--- src/rtl/seq_restoring_divider_pkg.sv ---
// Shared types for the sequential restoring divider: FSM encoding and default operand width.
package seq_restoring_divider_pkg;

   localparam int DEF_WIDTH = 8;

   typedef enum logic [1:0] {
      IDLE = 2'd0,
      RUN  = 2'd1,
      DONE = 2'd2
   } state_t;

endpackage

--- src/rtl/seq_restoring_divider_if.sv ---
// Start/done handshake bundle between a requester (master) and the divider (slave).
interface seq_restoring_divider_if
   import seq_restoring_divider_pkg::*;
#(
   parameter int WIDTH = DEF_WIDTH
);
   logic             i_start;
   logic [WIDTH-1:0] i_dividend;
   logic [WIDTH-1:0] i_divisor;
   logic             o_busy;
   logic             o_done;
   logic [WIDTH-1:0] o_quotient;
   logic [WIDTH-1:0] o_remainder;
   logic             o_div_by_zero;

   modport master (
      output i_start, i_dividend, i_divisor,
      input  o_busy, o_done, o_quotient, o_remainder, o_div_by_zero
   );

   modport slave (
      input  i_start, i_dividend, i_divisor,
      output o_busy, o_done, o_quotient, o_remainder, o_div_by_zero
   );
endinterface

--- src/rtl/seq_restoring_divider_subtractor.sv ---
// Ripple subtractor a - b = a + ~b + 1 built from full_adder cells; purely combinational.
module full_adder (
   input  logic a,
   input  logic b,
   input  logic cin,
   output logic sum,
   output logic cout
);
   assign sum  = a ^ b ^ cin;
   assign cout = (a & b) | (cin & (a ^ b));
endmodule

module ripple_subtractor #(
   parameter int N = 9
) (
   input  logic [N-1:0] a,
   input  logic [N-1:0] b,
   output logic [N-1:0] diff,
   output logic         borrow
);
   logic [N:0] carry;

   assign carry[0] = 1'b1;

   for (genvar i = 0; i < N; i++) begin : g_fa
      full_adder u_fa (
         .a    (a[i]),
         .b    (~b[i]),
         .cin  (carry[i]),
         .sum  (diff[i]),
         .cout (carry[i+1])
      );
   end

   // No carry out of the top cell means b > a.
   assign borrow = ~carry[N];
endmodule

--- src/rtl/seq_restoring_divider.sv ---
// Unsigned restoring divider, one quotient bit per clock; o_done WIDTH cycles after start (1 on /0).
// Requests are only sampled in IDLE or DONE; i_start during RUN is dropped.
module seq_restoring_divider
   import seq_restoring_divider_pkg::*;
#(
   parameter int WIDTH = DEF_WIDTH
) (
   input  logic                   i_clk,
   input  logic                   i_rst_n,
   seq_restoring_divider_if.slave bus
);
   localparam int CW = $clog2(WIDTH);

   state_t           state;
   logic [CW-1:0]    count;
   logic [WIDTH-1:0] r;
   logic [WIDTH-1:0] q;
   logic [WIDTH-1:0] dvsr;

   logic [WIDTH:0]   shifted;
   logic [WIDTH:0]   diff;
   logic             borrow;
   logic             take;
   logic [WIDTH-1:0] q_nxt;
   logic [WIDTH-1:0] r_nxt;

   // R is always below the divisor, so its top bit is never stored.
   assign shifted = {r, q[WIDTH-1]};

   ripple_subtractor #(.N(WIDTH + 1)) u_sub (
      .a      (shifted),
      .b      ({1'b0, dvsr}),
      .diff   (diff),
      .borrow (borrow)
   );

   // For in-range operands diff[WIDTH] mirrors borrow; either one blocks the restore.
   assign take  = ~(borrow | diff[WIDTH]);
   assign q_nxt = {q[WIDTH-2:0], take};
   assign r_nxt = take ? diff[WIDTH-1:0] : shifted[WIDTH-1:0];

   always_ff @(posedge i_clk or negedge i_rst_n) begin
      if (!i_rst_n) begin
         state             <= IDLE;
         count             <= '0;
         r                 <= '0;
         q                 <= '0;
         dvsr              <= '0;
         bus.o_busy        <= 1'b0;
         bus.o_done        <= 1'b0;
         bus.o_quotient    <= '0;
         bus.o_remainder   <= '0;
         bus.o_div_by_zero <= 1'b0;
      end else begin
         case (state)
            IDLE, DONE: begin
               if (bus.i_start) begin
                  dvsr              <= bus.i_divisor;
                  q                 <= bus.i_dividend;
                  r                 <= '0;
                  count             <= CW'(WIDTH - 1);
                  bus.o_div_by_zero <= 1'b0;
                  if (bus.i_divisor == '0) begin
                     state             <= DONE;
                     bus.o_busy        <= 1'b0;
                     bus.o_done        <= 1'b1;
                     bus.o_quotient    <= '1;
                     bus.o_remainder   <= bus.i_dividend;
                     bus.o_div_by_zero <= 1'b1;
                  end else begin
                     state      <= RUN;
                     bus.o_busy <= 1'b1;
                     bus.o_done <= 1'b0;
                  end
               end else begin
                  state      <= IDLE;
                  bus.o_done <= 1'b0;
               end
            end
            RUN: begin
               r     <= r_nxt;
               q     <= q_nxt;
               count <= count - CW'(1);
               if (count == '0) begin
                  state           <= DONE;
                  bus.o_busy      <= 1'b0;
                  bus.o_done      <= 1'b1;
                  bus.o_quotient  <= q_nxt;
                  bus.o_remainder <= r_nxt;
               end
            end
            default: begin
               state      <= IDLE;
               bus.o_busy <= 1'b0;
               bus.o_done <= 1'b0;
            end
         endcase
      end
   end
endmodule
--- src/flat_wrapper.sv ---
// flat-port wrapper written by rule: the top's interface ports become plain ports
module seq_restoring_divider_flat import seq_restoring_divider_pkg::*;
#(
   parameter int WIDTH = DEF_WIDTH
)
  (i_clk, i_rst_n, bus_i_start, bus_i_dividend, bus_i_divisor, bus_o_busy, bus_o_done, bus_o_quotient, bus_o_remainder, bus_o_div_by_zero);
  seq_restoring_divider_if #(.WIDTH(WIDTH)) bus_i ();
  input  logic i_clk;
  input  logic i_rst_n;
  input wire logic [$bits(bus_i.i_start)-1:0] bus_i_start;
  input wire logic [$bits(bus_i.i_dividend)-1:0] bus_i_dividend;
  input wire logic [$bits(bus_i.i_divisor)-1:0] bus_i_divisor;
  output wire logic [$bits(bus_i.o_busy)-1:0] bus_o_busy;
  output wire logic [$bits(bus_i.o_done)-1:0] bus_o_done;
  output wire logic [$bits(bus_i.o_quotient)-1:0] bus_o_quotient;
  output wire logic [$bits(bus_i.o_remainder)-1:0] bus_o_remainder;
  output wire logic [$bits(bus_i.o_div_by_zero)-1:0] bus_o_div_by_zero;
  assign bus_i.i_start = bus_i_start;
  assign bus_i.i_dividend = bus_i_dividend;
  assign bus_i.i_divisor = bus_i_divisor;
  assign bus_o_busy = bus_i.o_busy;
  assign bus_o_done = bus_i.o_done;
  assign bus_o_quotient = bus_i.o_quotient;
  assign bus_o_remainder = bus_i.o_remainder;
  assign bus_o_div_by_zero = bus_i.o_div_by_zero;
  seq_restoring_divider #(.WIDTH(WIDTH)) u_core (.i_clk(i_clk), .i_rst_n(i_rst_n), .bus(bus_i));
endmodule
--- config.mk ---
export PLATFORM = ihp-sg13g2
export DESIGN_NAME = seq_restoring_divider_flat
export DESIGN_NICKNAME = d
export VERILOG_FILES = /design/src/rtl/seq_restoring_divider_pkg.sv /design/src/rtl/seq_restoring_divider_if.sv /design/src/rtl/seq_restoring_divider_subtractor.sv /design/src/rtl/seq_restoring_divider.sv /design/src/flat_wrapper.sv
export SDC_FILE = /design/constraint.sdc
export NUM_CORES = 1
export LEC_CHECK = 0
export BUFFER_PORTS_ARGS = -buffer_cell sg13g2_buf_2
export CORE_MARGIN = 20
export CORE_UTILIZATION = 57
export CTS_CLUSTER_DIAMETER = 150
export CTS_CLUSTER_SIZE = 8
export DETAILED_ROUTE_END_ITERATION = 6
export PLACE_DENSITY = 0.85
export RECOVER_POWER = 25
export SETUP_SLACK_MARGIN = 0.02
export SLEW_MARGIN = 25
export SYNTH_ARGS = -nofsm -noshare
export SYNTH_HDL_FRONTEND = slang
export SYNTH_HIERARCHICAL = 1
export SYNTH_SLANG_ARGS = --single-unit
export TNS_END_PERCENT = 100
--- constraint.sdc ---
create_clock -name i_clk -period 2.9 [get_ports i_clk]
set_input_delay 0.145 -clock i_clk [delete_from_list [all_inputs] [get_ports i_clk]]
set_output_delay 0.145 -clock i_clk [all_outputs]
set_load 0.1 [all_outputs]
## Word-level counts from Yosys, hierarchy flattened

Index checks and enable logic that the tools add are counted.

| cells by class | value |
|---|---|
| add/sub/neg operators | 1 |
| eq/ne operators | 5 |
| multiplexer cells | 27 |
| bitwise operators | 54 |
| reduce and logical (&&, ||, !) cells | 9 |

Operator list:

| operator | number |
|---|---|
| 2-to-1 mux 8 bit | 9 |
| one-hot mux 8 bit (2 select lines) | 4 |
| bitwise AND 1 bit | 16 |
| XOR 1 bit | 16 |
| NOT 1 bit | 12 |
| bitwise OR 1 bit | 10 |
| zero test 8 bit | 1 |
| 2-to-1 mux 1 bit | 6 |
| 2-to-1 mux 2 bit | 3 |
| one-hot mux 3 bit (2 select lines) | 1 |
| AND reduction 2 bit | 3 |
| != test 2 x 1 -> 1 bit, second input constant | 2 |
| one-hot mux 1 bit (2 select lines) | 2 |
| one-hot mux 2 bit (2 select lines) | 1 |
| AND reduction 4 bit | 1 |
| zero test 3 bit | 1 |
| 2-to-1 mux 3 bit | 1 |
| subtractor 3 x 1 -> 3 bit, second input constant | 1 |
| == test 2 x 1 -> 1 bit, second input constant | 1 |
| == test 2 bit, second input constant | 1 |
| zero test 2 bit | 1 |
| != test 2 bit, second input constant | 1 |
| nonzero test 2 bit | 1 |
| OR reduction 2 bit | 1 |

| storage, ports and cells | value |
|---|---|
| register bits after elaboration | 48 |
| input port bits | 19 |
| output and inout port bits | 19 |
| logic and storage cells | 106 |

## Longest topological paths before layout

Gate-level depths: netlist of run 1.

| depth | value |
|---|---|
| depth after elaboration | 24 |
| gate-level depth with buffers | 24 |
| gate-level depth less buffers | 24 |

## Cells and area by module

Netlist of run 1, hierarchy kept.

Modules (own cells, without submodules):

| module | instances | cells each | area each (um^2) | seq. area each (um^2) |
|---|---|---|---|---|
| seq_restoring_divider | 1 | 181 | 3942.4 | 2302.5 |
| full_adder | 9 | 5 | 52.6 | 0.0 |
| ripple_subtractor | 1 | 11 | 79.8 | 0.0 |

## Worst setup path after synthesis of run 1

No wires, ideal clock.

| path | value |
|---|---|
| path kind | flip-flop to flip-flop |
| start point | register u_core.dvsr[0] |
| end point | register, netlist name u_core/bus.o_remainder[6] |
| setup time | 127 ps |
| arrival time | 2527 ps |
| required time | 2773 ps |
| slack | 245 ps |
| stages on the path, launching flop included | 24 |
| path buffers | 0 |
| period minus slack after synthesis | 2655 ps |
| path through | dfrbpq_1 -> inv_2 -> a21oi_1 -> nor2_1 -> a21oi_1 -> nor2_1 -> a21oi_1 -> nor2_1 -> a21oi_1 -> nor2_1 -> a21oi_1 -> nor2_1 -> a21oi_1 -> nor2_1 -> a21oi_1 -> nor2_1 -> a21oi_1 -> nor2_1 -> xnor2_1 -> xnor2_1 -> nor2_2 -> mux2_1 -> mux2_1 -> mux2_2 |

| on the way | value |
|---|---|
| elaborated cells on any way between the ends | 27 |
| those cells by class | mux: 3; bitwise: 24 |

RTL lines:

| element | line | text |
|---|---|---|
| from (decl) | seq_restoring_divider.sv:18 | `logic [WIDTH-1:0] dvsr;` |
| from (signal assigned) | seq_restoring_divider.sv:58 | `dvsr <= bus.i_divisor;` |
| NOT 1 bit * | seq_restoring_divider_subtractor.sv:28 | `.b (~b[i]),` |
| bitwise AND 1 bit or XOR 1 bit (tied branches) | seq_restoring_divider_subtractor.sv:10 | `assign cout = (a & b) \| (cin & (a ^ b));` |
| bitwise OR 1 bit * | seq_restoring_divider_subtractor.sv:10 |  |
| named net u_core.u_sub.carry[1] | seq_restoring_divider_subtractor.sv:21 | `logic [N:0] carry;` |
| bitwise AND 1 bit * | seq_restoring_divider_subtractor.sv:10 |  |
| bitwise OR 1 bit * | seq_restoring_divider_subtractor.sv:10 |  |
| named net u_core.u_sub.carry[2] | seq_restoring_divider_subtractor.sv:21 |  |
| bitwise AND 1 bit * | seq_restoring_divider_subtractor.sv:10 |  |
| [1 not listed] | -- |  |
| named net u_core.u_sub.carry[3] | seq_restoring_divider_subtractor.sv:21 |  |
| [2 not listed] | -- |  |
| named net u_core.u_sub.carry[4] | seq_restoring_divider_subtractor.sv:21 |  |
| [2 not listed] | -- |  |
| named net u_core.u_sub.carry[5] | seq_restoring_divider_subtractor.sv:21 |  |
| [2 not listed] | -- |  |
| named net u_core.u_sub.carry[6] | seq_restoring_divider_subtractor.sv:21 |  |
| [2 not listed] | -- |  |
| named net u_core.u_sub.carry[7] | seq_restoring_divider_subtractor.sv:21 |  |
| [1 not listed] | -- |  |
| bitwise OR 1 bit * | seq_restoring_divider_subtractor.sv:10 |  |
| named net u_core.u_sub.carry[8] | seq_restoring_divider_subtractor.sv:21 |  |
| XOR 1 bit * | seq_restoring_divider_subtractor.sv:9 | `assign sum = a ^ b ^ cin;` |
| named net u_core.diff[8] | seq_restoring_divider.sv:21 | `logic [WIDTH:0] diff;` |
| bitwise OR 1 bit * | seq_restoring_divider.sv:38 | `assign take = ~(borrow \| diff[WIDTH]);` |
| 2-to-1 mux 8 bit * | seq_restoring_divider.sv:40 | `assign r_nxt = take ? diff[WIDTH-1:0] : shifted[WIDTH-1:0];` |
| 2-to-1 mux 8 bit * | seq_restoring_divider.sv:84 | `if (count == '0) begin` |
| one-hot mux 8 bit (2 select lines) * | seq_restoring_divider.sv:55 | `case (state)` |

Mark *: on every way through the listed nets, which the timed path passes. The rest lies on a longest branch. The select of a mux whose other input is x is not followed.
A chain may end at the register's enable or synchronous reset.

## Final worst setup path of run 1

| path | value |
|---|---|
| start point | register u_core.dvsr[0] |
| end point | register, netlist name u_core/bus.o_remainder[6] |

| on the way | value |
|---|---|
| elaborated cells on any way between the ends | 27 |
| those cells by class | mux: 3; bitwise: 24 |

RTL lines:

| element | line |
|---|---|
| NOT 1 bit * | seq_restoring_divider_subtractor.sv:28 |
| bitwise AND 1 bit or XOR 1 bit (tied branches) | seq_restoring_divider_subtractor.sv:10 |
| bitwise OR 1 bit * | seq_restoring_divider_subtractor.sv:10 |
| named net u_core.u_sub.carry[1] | seq_restoring_divider_subtractor.sv:21 |
| bitwise AND 1 bit * | seq_restoring_divider_subtractor.sv:10 |
| bitwise OR 1 bit * | seq_restoring_divider_subtractor.sv:10 |
| named net u_core.u_sub.carry[2] | seq_restoring_divider_subtractor.sv:21 |
| bitwise AND 1 bit * | seq_restoring_divider_subtractor.sv:10 |
| [1 not listed] | -- |
| named net u_core.u_sub.carry[3] | seq_restoring_divider_subtractor.sv:21 |
| [2 not listed] | -- |
| named net u_core.u_sub.carry[4] | seq_restoring_divider_subtractor.sv:21 |
| [2 not listed] | -- |
| named net u_core.u_sub.carry[5] | seq_restoring_divider_subtractor.sv:21 |
| [2 not listed] | -- |
| named net u_core.u_sub.carry[6] | seq_restoring_divider_subtractor.sv:21 |
| [2 not listed] | -- |
| named net u_core.u_sub.carry[7] | seq_restoring_divider_subtractor.sv:21 |
| [1 not listed] | -- |
| bitwise OR 1 bit * | seq_restoring_divider_subtractor.sv:10 |
| named net u_core.u_sub.carry[8] | seq_restoring_divider_subtractor.sv:21 |
| XOR 1 bit * | seq_restoring_divider_subtractor.sv:9 |
| named net u_core.diff[8] | seq_restoring_divider.sv:21 |
| bitwise OR 1 bit * | seq_restoring_divider.sv:38 |
| 2-to-1 mux 8 bit * | seq_restoring_divider.sv:40 |
| 2-to-1 mux 8 bit * | seq_restoring_divider.sv:84 |
| one-hot mux 8 bit (2 select lines) * | seq_restoring_divider.sv:55 |

Marks and branches as above.

==> results of run 1 <==
## Yosys cell counts, drive strengths merged
cell / n / area share, %
or3: 1 / 0.28
nor3: 2 / 0.40
a21o: 6 / 1.7
nor2: 29 / 4.9
nand2: 4 / 0.65
dfrbpq: 47 / 51
nand2b: 11 / 2.2
mux2: 38 / 16
buf: 10 / 3.1
and2: 4 / 0.81
xnor2: 19 / 6.1
a22oi: 8 / 1.9
tiehi: 1 / 0.16
or2: 3 / 0.61
nor2b: 2 / 0.40
a21oi: 19 / 3.8
o21ai: 9 / 1.8
nor4: 3 / 1.2
inv: 20 / 2.8
tielo: 1 / 0.16
## state kept, by name, summed over array words and instances (netlist names)
register,cells
u_core/count,3
u_core/bus.o_div_by_zero,1
u_core/bus.o_done,1
u_core/state,1
u_core/bus.o_quotient,8
u_core/r,8
u_core/dvsr,8
u_core/bus.o_busy,1
u_core/q,8
u_core/bus.o_remainder,8
## routing by layer
layer | global-route usage [%] | up-vias | routed length, microns
Metal1 | - | 949 | -
Metal2 | 16.7 | 746 | 4140
Metal3 | 9.43 | 18 | 2900
Metal4 | 0 | 0 | 122
Metal5 | 0 | - | 0
## repair_timing
action,in CTS,in global routing
hold endpoints to repair,0,0
setup endpoints to repair,7,16
gates resized for setup,2,5
## cell type report
class / instances / share of cell area, %
Sequential cell: 47 / 45.8
Multi-Input combinational cell: 158 / 38.6
Timing Repair Buffer: 57 / 9.85
Clock buffer: 9 / 2.60
Inverter: 20 / 2.53
Tie cell: 4 / 0.577
Clock inverter: 1 / 0.108
## worst register-to-register path, stage delays in order (launching register included)
cell and delay [ns]:
sg13g2_dfrbpq_1 0.19, sg13g2_inv_2 0.04, sg13g2_a21oi_1 0.07, sg13g2_nor2_2 0.09, sg13g2_a21oi_1 0.09, sg13g2_nor2_2 0.09
sg13g2_a21oi_1 0.10, sg13g2_nor2_2 0.09, sg13g2_a21oi_1 0.09, sg13g2_nor2_2 0.08, sg13g2_a21oi_1 0.08, sg13g2_nor2_1 0.12
sg13g2_a21oi_1 0.11, sg13g2_nor2_2 0.09, sg13g2_a21oi_1 0.09, sg13g2_nor2_2 0.10, sg13g2_a21oi_1 0.09, sg13g2_nor2_2 0.09
sg13g2_xnor2_1 0.11, sg13g2_xnor2_1 0.10, sg13g2_nor2_2 0.10, sg13g2_buf_8 0.11, sg13g2_mux2_1 0.17, sg13g2_mux2_1 0.12
sg13g2_mux2_2 0.13
## cell families after synthesis
logic type / Yosys count / synth area share [%]
AND/OR/NAND/NOR: 59 / 11.5
flip-flops: 47 / 51.2
other: 2 / 0.323
AO/OA/AOI/OAI: 42 / 9.28
buffers and inverters: 30 / 5.89
multiplexers: 38 / 15.7
XOR/XNOR: 19 / 6.13
## through the flow
stage	setup TNS (ns)	total power, mW	std cells	setup slack (ns)
6_report	0	3.07	296	0.247
5_1_grt	0	3.22	296	0.0542
4_1_cts	0	3.07	296	0.0452
2_1_floorplan	0	2.58	239	0.245
3_5_place_dp	-0.106	2.82	286	-0.0255
3_3_place_gp	0	2.77	286	0.169
## power breakdown
| group | switching, mW | internal, mW |
|---|---|---|
| clock network | 0.133 | 0.115 |
| logic | 0.855 | 0.553 |
| registers | 0.132 | 1.28 |
| total | 1.12 | 1.95 |
## worst paths after layout
kind                                             end  slack (ns)
setup / recovery           u_core/bus.o_remainder[6]        0.25
hold reg to reg                          u_core/q[4]        0.30
min in group asynchronous  u_core/bus.o_remainder[0]        0.23
hold / removal                           u_core/q[0]        0.11
setup reg to reg           u_core/bus.o_remainder[6]        0.25
max in group asynchronous  u_core/bus.o_remainder[1]        2.00
==> results.cfg, run 1 <==
[layout]
postLayoutCoreUtil_pct = 68.5
ff_latch_area_sq_mm = 0.00230
post_layout_instance_area_sq_mm = 0.00503
area_delta_synth_final_pct = 11.9
final_cell_mix = 47 x sg13g2_dfrbpq_1, 36 x sg13g2_buf_2, 30 x sg13g2_mux2_1
insertedDiodeCount = 0
post_route_cells_drive_above_1_share_pct = 25.7
finish.net_count = 316
layout.filler_cells = 362
most_frequent_standard_cell_in_the_layout_excluding_fill_and_tap_cells = sg13g2_dfrbpq_1
multiInputGateArea_sq_mm = 0.00194

[clock_tree]
hold_buffers = 0
worst_setup_hold_path_clk_slew_ns = 0.05
clock_tree.htree_level_count = 3
cts_made_buffers = 9
clockRootBuffer = sg13g2_buf_4
cts_post_setup_buffers_inserted = 0
clock_tree.buffer_depth = 2
clkLatencyLatePin_ns = 0.23
cts_tree = built
clock-sinks = 47

[critical_path]
worstPathArrival_ns = 2.76
worst_path_dominant_cell_family = simple AND/OR/NAND/NOR gates
cell_with_the_biggest_individual_delay_on_the_critical_path = sg13g2_dfrbpq_1
r2r_cells = 24
cp-start-kind = flop
cp_slowest_stage_delay_ns = 0.19
crit_buf_inv = 2
crit_path_max_fanout = 8
critPathKind = flop to flop
cp.depth = 24
r2r_start = u_core/dvsr[0]
path_cells = inv_2 -> a21oi_1 -> nor2_2 -> a21oi_1 -> nor2_2 -> a21oi_1 -> nor2_2 -> a21oi_1 -> nor2_2 -> a21oi_1 -> nor2_1 -> a21oi_1 -> nor2_2 -> a21oi_1 -> nor2_2 -> a21oi_1 -> nor2_2 -> xnor2_1 -> xnor2_1 -> nor2_2 -> buf_8 -> mux2_1 -> mux2_1 -> mux2_2
crit_path_start = u_core/dvsr[0]
cp.required_ns = 3.01
setup.worst_path.end_class = flop

[job]
max-cap-violations = 0

[synth]
seq_area_frac_synth_pct = 51.2
syn_inst = 237
yosys_register_bits = 47
post_synth_num_cell_types = 28
netlist_area_sq_mm = 0.00450
synth.yosys.warnings = 14
avgSynthCellArea_sq_um = 19.0

[min_path]
hold-path-cell-count = 3
timing.hold.worst.start = bus_i_dividend[0]
worst_hold_path_type = primary input to flop

[power_and_ir_drop]
power_density_mw_per_mm2 = 610
static-leakage-power_nw = 174
ir_drop_mv = 5.73

[place]
placement.io_buffers = 37
place.gp.congestion = 0.504
detailed_place.area_sq_mm = 0.00487
detailedPlacementHpwl_microns = 5800

[die]
core_region_area_sq_mm = 0.00734
tap_cells = 0
die-area_sq_mm = 0.0166
fp-row-count = 22
design.portCount = 38
chipWidth_microns = 129
die_h_microns = 129
start_util_pct = 61.2

[routing]
ant_nets = 0
route.detailed.drc = 0
vias = 1713
detail_route.iter0.violations = 68
drt_pass_1_iters = 4
via_per_inst = 5.79
wl_per_cell_microns = 24.2
finalWirelength_microns = 7160

[timing]
rsz0062_at_grt = false
finalCritPeriodShare_pct = 91.5
timing_max_transition_violations_final = 0
worst_case_hold_slack_ns = 0.105
maxSlewHeadroom_pct = 85.8
setup-violations-final = 0
layout_min_cycle_time_ns = 2.65
fmaxAchievable_mhz = 377
hold_violations = 0
tightestPinTransition_ns = 0.356
clock-skew-final_ns = 0.00524
fanout_violations = 0

[grt]
antenna_found_initial = 0
grt_first_pass_wirelength_microns = 11300
grt_max_degree = 9
grt_use_total_pct = 6.32
number_of_global_route_vias_before_repair = 1805
gr_overflow_total = 0

[run_status]
outcome = finished clean
Power figures use the tool's default switching activity.
==> run 2: changes to the inputs <==
--- a/config.mk
+++ b/config.mk
@@ -7,11 +7,11 @@
 export LEC_CHECK = 0
 export BUFFER_PORTS_ARGS = -buffer_cell sg13g2_buf_2
 export CORE_MARGIN = 20
-export CORE_UTILIZATION = 57
+export CORE_UTILIZATION = 61
 export CTS_CLUSTER_DIAMETER = 150
 export CTS_CLUSTER_SIZE = 8
 export DETAILED_ROUTE_END_ITERATION = 6
-export PLACE_DENSITY = 0.85
+export PLACE_DENSITY = 0.9
 export RECOVER_POWER = 25
 export SETUP_SLACK_MARGIN = 0.02
 export SLEW_MARGIN = 25
==> constraint.sdc (replaced) <==
create_clock -name i_clk -period 3.4 [get_ports i_clk]
set_input_delay 0.17 -clock i_clk [delete_from_list [all_inputs] [get_ports i_clk]]
set_output_delay 0.17 -clock i_clk [all_outputs]
set_load 0.1 [all_outputs]
==> results.cfg, run 2 (same netlist as run 1, synthesis figures left out) <==
[run_status]
outcome = finished clean

[routing]
wl_per_cell_microns = 24.1
vias = 1720
finalWirelength_microns = 7110
drt_pass_1_iters = 4
ant_nets = 0
route.detailed.drc = 0
via_per_inst = 5.83
detail_route.iter0.violations = 62

[critical_path]
cp_slowest_stage_delay_ns = 0.24
cp.depth = 24
crit_buf_inv = 2
worst_path_dominant_cell_family = simple AND/OR/NAND/NOR gates
worstPathArrival_ns = 3.21
setup.worst_path.end_class = flop
r2r_cells = 24
critPathKind = flop to flop
path_cells = inv_2 -> a21oi_1 -> nor2_1 -> a21oi_1 -> nor2_1 -> a21oi_1 -> nor2_1 -> a21oi_1 -> nor2_1 -> a21oi_1 -> nor2_1 -> a21oi_1 -> nor2_1 -> a21oi_1 -> nor2_1 -> a21oi_1 -> nor2_1 -> xnor2_1 -> xnor2_1 -> nor2_2 -> buf_1 -> mux2_1 -> mux2_1 -> mux2_1
cell_with_the_biggest_individual_delay_on_the_critical_path = sg13g2_mux2_1
rrSetupSlack_ns = 0.30
cp-start-kind = flop
crit_path_max_fanout = 8
cp.required_ns = 3.51

[grt]
antenna_found_initial = 0
gr_overflow_total = 0
number_of_global_route_vias_before_repair = 1818
grt_use_total_pct = 6.66
grt_first_pass_wirelength_microns = 11600
grt_max_degree = 9

[timing]
layout_min_cycle_time_ns = 3.10
setup-violations-final = 0
hold_violations = 0
finalCritPeriodShare_pct = 91.2
tightestPinTransition_ns = 0.414
rsz0062_at_grt = false
worst_case_hold_slack_ns = 0.138
timing_max_transition_violations_final = 0
fanout_violations = 0
fmaxAchievable_mhz = 323
post-route-worst-setup-slack_ns = 0.300
tns_ns = 0
clock-skew-final_ns = 0.00629
maxSlewHeadroom_pct = 83.5

[min_path]
hold-path-cell-count = 3
worst_hold_path_type = primary input to flop

[clock_tree]
clock-sinks = 47
clock_tree.htree_level_count = 3
worst_setup_hold_path_clk_slew_ns = 0.04
clock_tree.buffer_depth = 2
clockRootBuffer = sg13g2_buf_4
cts_post_setup_buffers_inserted = 0
cts_tree = built
cts_resized = 0
cts_made_buffers = 9
clkLatencyLatePin_ns = 0.22
hold_buffers = 0

[place]
place.gp.congestion = 0.507
placement_stage_worst_setup_slack_ns = 0.329
placement.io_buffers = 37
detailedPlacementHpwl_microns = 5710

[die]
die_h_microns = 126
core_region_area_sq_mm = 0.00711
die-area_sq_mm = 0.0158
design.portCount = 38
tap_cells = 0
start_util_pct = 63.3
chipWidth_microns = 126
fp-row-count = 22

[layout]
finish.net_count = 315
post_route_cells_drive_above_1_share_pct = 23.1
final_cell_mix = 47 x sg13g2_dfrbpq_1, 36 x sg13g2_buf_2, 30 x sg13g2_mux2_1
most_frequent_standard_cell_in_the_layout_excluding_fill_and_tap_cells = sg13g2_dfrbpq_1
area_delta_synth_final_pct = 10.8
insertedDiodeCount = 0

[job]
max-cap-violations = 0

[power_and_ir_drop]
static-leakage-power_nw = 161
power_density_mw_per_mm2 = 521
ir_drop_mv = 6.14
[run 2: area by class of cell]
type / instances / area, sq um
Tie cell: 4 / 29.0
Inverter: 20 / 127
Sequential cell: 47 / 2300
Clock inverter: 1 / 5.44
Timing Repair Buffer: 56 / 472
Clock buffer: 9 / 131
Multi-Input combinational cell: 158 / 1910
Fill cell: 338 / 2120
[run 2: final timing paths]
kind / startpoint / endpoint
setup reg to reg: u_core/dvsr[0] / u_core/bus.o_remainder[0]
min in group asynchronous: i_rst_n / u_core/bus.o_remainder[2]
hold reg to reg: u_core/count[2] / u_core/count[2]
hold / removal: bus_i_dividend[0] / u_core/q[0]
max in group asynchronous: i_rst_n / u_core/bus.o_remainder[5]
setup / recovery: u_core/dvsr[0] / u_core/bus.o_remainder[0]
[run 2: where the power goes]
part	switching (mW)	total, mW	internal [mW]
Sequential	0.117	1.21	1.09
Combinational	0.716	1.18	0.462
Clock	0.111	0.209	0.0981
Total	0.944	2.60	1.65
[run 2: worst min-delay path, cell delays in order]
cell	delay, ns
sg13g2_buf_2	0.06
sg13g2_nor2_1	0.06
sg13g2_nor3_1	0.04
[run 2: metal layers]
layer | vias up | routed length (microns) | part of all wire [%] | GRT usage [%]
Metal1 | 948 | - | - | -
Metal2 | 750 | 3930 | 55 | 17.4
Metal3 | 22 | 3000 | 42 | 10.1
Metal4 | 0 | 172 | 2.4 | 0.120
Metal5 | - | 0 | 0 | 0
[run 2: stage by stage]
stage	cells	cell area [sq um]	power, mW	util (%)
6_report	295	4980	2.60	70.1
3_3_place_gp	285	4850	2.36	68.2
3_5_place_dp	285	4850	2.40	68.2
2_1_floorplan	239	4510	2.20	-
4_1_cts	295	4980	2.61	70.1
5_1_grt	295	4980	2.73	70.1
==> run 3: changes to the inputs <==
--- a/config.mk
+++ b/config.mk
@@ -12,7 +12,7 @@
 export CTS_CLUSTER_SIZE = 8
 export DETAILED_ROUTE_END_ITERATION = 6
 export PLACE_DENSITY = 0.9
-export RECOVER_POWER = 25
+export RECOVER_POWER = 100
 export SETUP_SLACK_MARGIN = 0.02
 export SLEW_MARGIN = 25
 export SYNTH_ARGS = -nofsm -noshare
==> results.cfg, run 3 (same netlist as run 1, synthesis figures left out) <==
[run_status]
outcome = finished clean

[die]
core_region_area_sq_mm = 0.00711
chipWidth_microns = 126
die-area_sq_mm = 0.0158
tap_cells = 0
fp-row-count = 22
die_h_microns = 126
start_util_pct = 63.3
design.portCount = 38

[clock_tree]
hold_buffers = 0
cts_resized = 0
worst_setup_hold_path_clk_slew_ns = 0.04
cts_tree = built
clockRootBuffer = sg13g2_buf_4
clock-sinks = 47
cts_post_setup_buffers_inserted = 0
clock_tree.buffer_depth = 2
clkLatencyLatePin_ns = 0.22
cts_made_buffers = 9
clock_tree.htree_level_count = 3

[routing]
drt_pass_1_iters = 4
wl_per_cell_microns = 24.2
finalWirelength_microns = 7140
detail_route.iter0.violations = 62
ant_nets = 0
route.detailed.drc = 0
vias = 1747
via_per_inst = 5.92

[critical_path]
cp-start-kind = flop
cell_with_the_biggest_individual_delay_on_the_critical_path = sg13g2_mux2_1
setup.worst_path.end_class = flop
rrSetupSlack_ns = 0.30
worstPathArrival_ns = 3.21
crit_path_max_fanout = 8
cp.required_ns = 3.51
r2r_start = u_core/dvsr[0]
crit_buf_inv = 2
cp_slowest_stage_delay_ns = 0.24
r2r_cells = 24
critPathKind = flop to flop
worst_path_dominant_cell_family = simple AND/OR/NAND/NOR gates
r2r_end = u_core/bus.o_remainder[0]
path_cells = inv_2 -> a21oi_1 -> nor2_1 -> a21oi_1 -> nor2_1 -> a21oi_1 -> nor2_1 -> a21oi_1 -> nor2_1 -> a21oi_1 -> nor2_1 -> a21oi_1 -> nor2_1 -> a21oi_1 -> nor2_1 -> a21oi_1 -> nor2_1 -> xnor2_1 -> xnor2_1 -> nor2_2 -> buf_1 -> mux2_1 -> mux2_1 -> mux2_1

[timing]
tightestPinTransition_ns = 0.431
setup-violations-final = 0
hold_violations = 0
layout_min_cycle_time_ns = 3.10
finalCritPeriodShare_pct = 91.2
timing_max_transition_violations_final = 0
fanout_violations = 0
maxSlewHeadroom_pct = 82.8
clock-skew-final_ns = 0.00622
rsz0062_at_grt = false
tns_ns = 0
fmaxAchievable_mhz = 322

[layout]
final_cell_mix = 47 x sg13g2_dfrbpq_1, 39 x sg13g2_buf_1, 30 x sg13g2_mux2_1
insertedDiodeCount = 0
stdcell_count = 295
post_route_cells_drive_above_1_share_pct = 15.9
area_delta_synth_final_pct = 9.85
most_frequent_standard_cell_in_the_layout_excluding_fill_and_tap_cells = sg13g2_dfrbpq_1
finish.net_count = 315

[min_path]
hold-path-cell-count = 3
hold_path_end = u_core/q[0]
worst_hold_path_type = primary input to flop
timing.hold.worst.start = bus_i_dividend[0]

[power_and_ir_drop]
static-leakage-power_nw = 163
power_density_mw_per_mm2 = 520
ir_drop_mv = 3.74

[grt]
gr_overflow_total = 0
grt_first_pass_wirelength_microns = 11600
grt_max_degree = 9
grt_use_total_pct = 6.66
number_of_global_route_vias_before_repair = 1818
antenna_found_initial = 0

[place]
place.gp.congestion = 0.507
dp.cells = 285
placement.io_buffers = 37
detailedPlacementHpwl_microns = 5710

[job]
max-cap-violations = 0
[run 3: changes by cell type in the layout (fill, tap and decap cells not counted)]
cell,change
sg13g2_nor2_1,+2
sg13g2_buf_1,+19
sg13g2_buf_2,-19
sg13g2_nor2_2,-2
[run 3: power breakdown]
group	total (mW)	switching, mW	internal, mW
sequential	1.21	0.115	1.09
combinational	1.15	0.716	0.439
clock	0.209	0.111	0.0981
[run 3: metrics by stage]
step / utilization (%) / setup slack (ns) / power (mW) / instance area (sq um) / hold slack, ns
detailed placement: 68.2 / 0.329 / 2.40 / 4850 / 0.287
finish: 69.5 / 0.298 / 2.57 / 4940 / 0.138
CTS: 70.1 / 0.307 / 2.61 / 4980 / 0.127
global route: 69.5 / 0.0242 / 2.71 / 4940 / 0.123
global placement: 68.2 / 0.520 / 2.36 / 4850 / 0.281
floorplan: - / 0.745 / 2.20 / 4510 / 0.267
[run 3: area by class of cell]
type / count / area (sq um)
inverter: 20 / 127
multi-input combinational: 158 / 1910
clock buffer: 9 / 131
fill: 338 / 2170
timing repair buffer: 56 / 437
sequential: 47 / 2300
clock inverter: 1 / 5.44
tie: 4 / 29.0
[run 3: worst register-to-register path: stages (launching register included)]
cell,delay [ns]
sg13g2_dfrbpq_1,0.19
sg13g2_inv_2,0.05
sg13g2_a21oi_1,0.06
sg13g2_nor2_1,0.13
sg13g2_a21oi_1,0.10
sg13g2_nor2_1,0.14
sg13g2_a21oi_1,0.12
sg13g2_nor2_1,0.13
sg13g2_a21oi_1,0.10
sg13g2_nor2_1,0.12
sg13g2_a21oi_1,0.09
sg13g2_nor2_1,0.12
sg13g2_a21oi_1,0.09
sg13g2_nor2_1,0.12
sg13g2_a21oi_1,0.09
sg13g2_nor2_1,0.12
sg13g2_a21oi_1,0.09
sg13g2_nor2_1,0.14
sg13g2_xnor2_1,0.14
sg13g2_xnor2_1,0.10
sg13g2_nor2_2,0.07
sg13g2_buf_1,0.21
sg13g2_mux2_1,0.24
sg13g2_mux2_1,0.13
sg13g2_mux2_1,0.11
[run 3: how the worst max path moves through the flow]
stage,startpoint,to,cells after the start
global route,u_core/dvsr[0],u_core/bus.o_remainder[5],25
global placement,u_core/dvsr[0],u_core/bus.o_remainder[0],24
detailed placement,u_core/dvsr[0],u_core/bus.o_remainder[2],24
CTS,u_core/dvsr[0],u_core/bus.o_remainder[0],24
floorplan,u_core/dvsr[0],u_core/bus.o_remainder[6],23
finish,u_core/dvsr[0],u_core/bus.o_remainder[0],24
[run 3: per-layer routing]
layer | track usage [%] | up-vias | routed length, microns
Metal1 | - | 947 | -
Metal2 | 17.4 | 769 | 3870
Metal3 | 10.1 | 31 | 3030
Metal4 | 0.120 | 0 | 245
Metal5 | 0 | - | 0
